<file path="src/rtl/imem_loader.sv">
// imem_loader: receives an instruction image as a byte stream, packs it
// little-endian into 32-bit words, and writes each word into instruction
// memory. Status outputs report busy, done, error and a running checksum.
module imem_loader #(
  parameter int ADDR_W = 16
) (
  input  logic              i_clk,
  input  logic              i_rst,
  input  logic              i_start,
  input  logic [ADDR_W-1:0] i_base_addr,
  input  logic [ADDR_W:0]   i_len,
  input  logic              i_abort,
  input  logic              i_byte_valid,
  input  logic [7:0]        i_byte_data,
  output logic              o_byte_ready,
  output logic              o_mem_we,
  output logic [ADDR_W-1:0] o_mem_addr,
  output logic [31:0]       o_mem_wdata,
  output logic [3:0]        o_mem_be,
  output logic              o_busy,
  output logic              o_done,
  output logic              o_err,
  output logic [7:0]        o_checksum
);

  typedef enum logic [1:0] {
    IDLE  = 2'd0,
    RECV  = 2'd1,
    WRITE = 2'd2,
    DONE  = 2'd3
  } state_e;

  // One past the last addressable byte; a request may end exactly here.
  localparam logic [ADDR_W+1:0] ADDR_LIMIT = {2'b01, {ADDR_W{1'b0}}};

  state_e state_q, state_d;

  logic [ADDR_W:0]   len_q;
  logic [ADDR_W:0]   byteCount_q;
  logic [1:0]        lane_q;
  logic [ADDR_W-1:0] addr_q;
  logic [31:0]       wdata_q;
  logic [3:0]        be_q;
  logic [7:0]        checksum_q;
  logic              err_q;

  logic [ADDR_W+1:0] reqEnd;
  logic              reqBad;
  logic              reqEmpty;
  logic              accept;
  logic [ADDR_W:0]   countInc;
  logic              lastByte;
  logic              wordFull;
  logic              allSent;

  assign reqEnd   = {2'b00, i_base_addr} + {1'b0, i_len};
  assign reqBad   = (i_base_addr[1:0] != 2'b00) || (reqEnd > ADDR_LIMIT);
  assign reqEmpty = (i_len == '0);
  // Abort wins over a byte offered in the same cycle, so such a byte is never taken.
  assign accept   = (state_q == RECV) && i_byte_valid && !i_abort;
  assign countInc = byteCount_q + (ADDR_W+1)'(1);
  assign lastByte = (countInc == len_q);
  assign wordFull = (lane_q == 2'd3);
  assign allSent  = (byteCount_q == len_q);

  // State register with synchronous reset back to IDLE.
  always_ff @(posedge i_clk) begin
    if (i_rst) begin
      state_q <= IDLE;
    end else begin
      state_q <= state_d;
    end
  end

  // Next-state selection: start checks, word completion, final word and abort.
  always_comb begin
    state_d = state_q;
    case (state_q)
      IDLE: begin
        if (i_start && !reqBad) begin
          state_d = reqEmpty ? DONE : RECV;
        end
      end
      RECV: begin
        if (i_abort) begin
          state_d = IDLE;
        end else if (accept && (wordFull || lastByte)) begin
          state_d = WRITE;
        end
      end
      WRITE: begin
        if (i_abort) begin
          state_d = IDLE;
        end else begin
          state_d = allSent ? DONE : RECV;
        end
      end
      DONE: begin
        state_d = IDLE;
      end
      default: begin
        state_d = IDLE;
      end
    endcase
  end

  // Status and handshake outputs decoded from the current state; an abort in WRITE squashes the write.
  always_comb begin
    o_byte_ready = 1'b0;
    o_mem_we     = 1'b0;
    o_busy       = 1'b1;
    o_done       = 1'b0;
    case (state_q)
      IDLE:    o_busy       = 1'b0;
      RECV:    o_byte_ready = 1'b1;
      WRITE:   o_mem_we     = !i_abort;
      DONE:    o_done       = 1'b1;
      default: o_busy       = 1'b0;
    endcase
  end

  // Datapath: latch the request, pack bytes into the word, advance the address after each write.
  always_ff @(posedge i_clk) begin
    if (i_rst) begin
      len_q       <= '0;
      byteCount_q <= '0;
      lane_q      <= 2'd0;
      addr_q      <= '0;
      wdata_q     <= '0;
      be_q        <= 4'h0;
      checksum_q  <= 8'h00;
      err_q       <= 1'b0;
    end else begin
      err_q <= 1'b0;
      case (state_q)
        IDLE: begin
          if (i_start) begin
            if (reqBad) begin
              err_q <= 1'b1;
            end else begin
              len_q       <= i_len;
              byteCount_q <= '0;
              lane_q      <= 2'd0;
              addr_q      <= i_base_addr;
              wdata_q     <= '0;
              be_q        <= 4'h0;
              checksum_q  <= 8'h00;
            end
          end
        end
        RECV: begin
          if (i_abort) begin
            err_q   <= 1'b1;
            wdata_q <= '0;
            be_q    <= 4'h0;
          end else if (accept) begin
            wdata_q[{lane_q, 3'b000} +: 8] <= i_byte_data;
            be_q[lane_q]                   <= 1'b1;
            checksum_q                     <= checksum_q + i_byte_data;
            byteCount_q                    <= countInc;
            lane_q                         <= lane_q + 2'd1;
          end
        end
        WRITE: begin
          wdata_q <= '0;
          be_q    <= 4'h0;
          lane_q  <= 2'd0;
          if (i_abort) begin
            err_q <= 1'b1;
          end else if (!allSent) begin
            addr_q <= addr_q + ADDR_W'(4);
          end
        end
        default: begin
        end
      endcase
    end
  end

  assign o_mem_addr  = addr_q;
  assign o_mem_wdata = wdata_q;
  assign o_mem_be    = be_q;
  assign o_err       = err_q;
  assign o_checksum  = checksum_q;

endmodule

</file>
<file path="config.mk">
export PLATFORM = asap7
export DESIGN_NAME = imem_loader
export DESIGN_NICKNAME = d
export VERILOG_FILES = /design/src/rtl/imem_loader.sv
export SDC_FILE = /design/constraint.sdc
export NUM_CORES = 1
export LEC_CHECK = 0
export BUFFER_PORTS_ARGS = -buffer_cell BUFx2_ASAP7_75t_R
export CORE_MARGIN = 1.5
export CORE_UTILIZATION = 40
export CORNER = TC
export DETAILED_ROUTE_END_ITERATION = 6
export GPL_TIMING_DRIVEN = 0
export HOLD_SLACK_MARGIN = 3.0
export PLACE_DENSITY_LB_ADDON = 0.12
export SYNTH_ARGS = -nofsm -noshare
export SYNTH_HDL_FRONTEND = slang
export SYNTH_SLANG_ARGS = --single-unit
</file>
<file path="constraint.sdc">
# times in ps, capacitances in fF
create_clock -name i_clk -period 1351 [get_ports i_clk]
set_clock_uncertainty 5 [all_clocks]
set_input_delay 202.65 -clock i_clk [delete_from_list [all_inputs] [get_ports i_clk]]
set_output_delay 202.65 -clock i_clk [all_outputs]
set_load 3 [all_outputs]
</file>
==> summary.txt <==
Setup path
  – Type of the worst setup path: in -> reg
  – Top cell family by delay on the critical path: simple AND/OR/NAND/NOR gates
  – Max incr delay on CP: 56 ps
  – Startpoint Class: primary input
  – Crit path required time: 1401 ps
  – Crit. End Element: flop
  – Critical Path AT: 696 ps
  – Critical path peak fanout: 10
  – Slowest library cell on the worst path: OR5x1
  – CP Buf/Inv Count: 3
  – CP Cell Sequence: BUFx2, OA211x2, OA211x2, OA211x2, OR4x1, OR5x1, OR5x1, OR5x1, MAJx2, OR5x1, BUFx6f, BUFx6f, NAND2x1, OA211x2

Floorplanning
  – Die Ht: 18.59 um
  – Die Wd: 18.59 um
  – Die area: 345.7 um^2
  – Initial Utilization: 40.64%
  – Core Area: 239.3 um^2
  – Num ports: 111
  – Rows: 57

Global route
  – GRT Util Overall: 8.356%
  – Largest net degree at the start of global routing: 21
  – Congestion Overflow GR: 0
  – Number of global-route vias before repair: 6907
  – First-pass GRT wire length: 3721 um

Clock network
  – Clock tree buffer depth: 2
  – CTS sink count: 99
  – CTS Hold Bufs: 0
  – Worst skew pair latency: 70 ps
  – Htree depth: 3
  – TritonCTS clock tree: done
  – Clock slew at reported path FFs: 37 ps
  – Setup bufs post-CTS: 0
  – Root buffer cell: BUFx4
  – CTS resizes: 0
  – Total CTS buffers: 9

Logic synthesis
  – Distinct cells, synth: 35
  – Count leader, synth: INVx1
  – Synth area leader: DFFHQNx1
  – Mapped cell area: 97.26 um^2
  – Avg Cell Area, Syn: 0.1231 um^2
  – Seq cells post-synth: 99
  – Top_reg_cell synth: DFFHQNx1
  – Top cells by area, synth: DFFHQNx1, OAI22x1, AO21x1
  – Post-synthesis cell count: 790
  – Post-Syn Nets: 842
  – Post-synth top cells: INVx1, DFFHQNx1, AO21x1
  – Synth async-reset ratio: 0%
  – Share of the yosys chip area belonging to registers: 29.68%
  – YS warnings: 1
  – Post-synth top area share: 29.68%

Status
  – Status: finished, final reports clean

STA
  – RSZ-0062 raised after global routing: no
  – Achievable Freq: 1.549 GHz
  – Minimum clock period: 645.8 ps
  – Slew @ Worst Pin: 111.5 ps
  – Post-route clock period utilization: 47.80%
  – Hold WS: 46.75 ps
  – Final setup viols: 0
  – Slew Limit Fails: 0
  – Relative slew margins: 65.16%
  – Final Hold Violating Endpoints: 0
  – Fin Setup TNS: 0 ps

Detailed routing
  – TritonRoute pass-1 iters: 3
  – Wire per inst: 2.334 um
  – Vias per cell: 7.295
  – Vias: 7514
  – DRT iter0 DRCs: 218
  – # DRC: 0
  – Routed WL: 2404 um
  – Final ANT Viol Nets: 0

Layout
  – Fin area: 110.7 um^2
  – Fin util: 46.24%
  – N_diodes: 0
  – Share of cells above drive strength 1: 38.10%
  – Layout area overhead: 13.79%
  – Layout Nets: 963
  – FILL cells: 1330

Placed design
  – I/O Buffers: 110
  – Detailed Place HPWL: 1914 um
  – Placed inst area: 108.6 um^2
  – GP Congestion: 0.5723

Power
  – Power Density: 1614 nW/um^2
  – Pleak: 103.8 nW
  – IR drop worst, VDD: 0.0006051 V

Worst hold path
  – Hold Crit Class: reg -> reg

Flow run
  – Max Cap Viol: 0
-- metal layers --
layer	global-route usage, %	wire length, um	up-vias
M1	-	-	3011
M2	20.71	1052	4110
M3	16.05	1118	339
M4	2.439	173	54
M5	1.465	60	0
M6	0	0	0
M7	0	0	-
-- flip-flops by register name (all words and copies together) (netlist names) --
register	cells
o_mem_addr	16
o_err	1
lane_q	2
byteCount_q	17
state_q	2
o_checksum	8
len_q	17
o_mem_be	4
o_mem_wdata	32
-- worst register-to-register path, delay by kind of cell, from the launching register on --
family	cells	stage delay, ps
and+or+nand+nor	6	283
DFF	1	53
xor gates and xnor gates	1	42
AOI/OAI and AO/OA	4	66
buffers and inverters	2	66
-- cell type report --
| type | count | area, um^2 | area share [%] |
|---|---|---|---|
| multi-input combinational | 550 | 60.59 | 54.75 |
| sequential | 99 | 28.87 | 26.08 |
| timing repair buffer | 110 | 8.019 | 7.245 |
| inverter | 100 | 4.374 | 3.952 |
| buffer | 41 | 3.426 | 3.096 |
| tap | 114 | 3.324 | 3.004 |
| clock inverter | 7 | 1.152 | 1.041 |
| clock buffer | 9 | 0.9185 | 0.8299 |
-- path summary, 6_finish.rpt --
path,from,end,slack (ps),depth (start not counted)
worst max-delay path,i_len[6],len_q[15],705,14
worst min-delay path,o_mem_wdata[30],o_mem_wdata[30],47,1
worst max register to register,byteCount_q[1],state_q[1],823,13
worst min register to register,o_mem_wdata[30],o_mem_wdata[30],47,1
-- logic make-up after synthesis --
| kind of cell | after synthesis | share of synthesized area [%] |
|---|---|---|
| AO/OA/AOI/OAI | 233 | 27.64 |
| XOR/XNOR | 48 | 7.915 |
| adder cells (fa/ha/maj) | 16 | 2.608 |
| buffers and inverters | 141 | 8.020 |
| flip-flops | 99 | 29.68 |
| AND/OR/NAND/NOR | 253 | 24.13 |
-- where the power goes --
part / total [mW] / leakage, nW / switching (mW) / internal (mW)
logic: 0.0374 / 79.8 / 0.0198 / 0.0175
registers: 0.0883 / 21.7 / 0.000873 / 0.0874
clock network: 0.0530 / 2.32 / 0.0363 / 0.0166
-- through the flow --
step           cells  setup WS (ps)  power [mW]
2_1_floorplan    790          688.0      0.1209
3_3_place_gp    1014          630.4      0.1298
3_5_place_dp    1014          631.0      0.1297
4_1_cts         1030          707.1      0.1794
5_1_grt         1030          700.8      0.1841
6_report        1030          705.2      0.1786
-- layout by cell type (no fill, tap or decap), drive strengths merged, types with 16 or more instances in the layout --
cell    instances
OAI21          22
AO32           19
AOI21          18
OA21           31
OAI22          33
OA211          34
NAND2          38
DFFHQN         99
NOR2           46
AND2           41
AO21           55
BUF           160
XNOR2          22
INV           106
XOR2           26
OR3            24
AND3           35
OR2            16
OR4            23
Note: power is estimated with default switching activity, not from simulation.
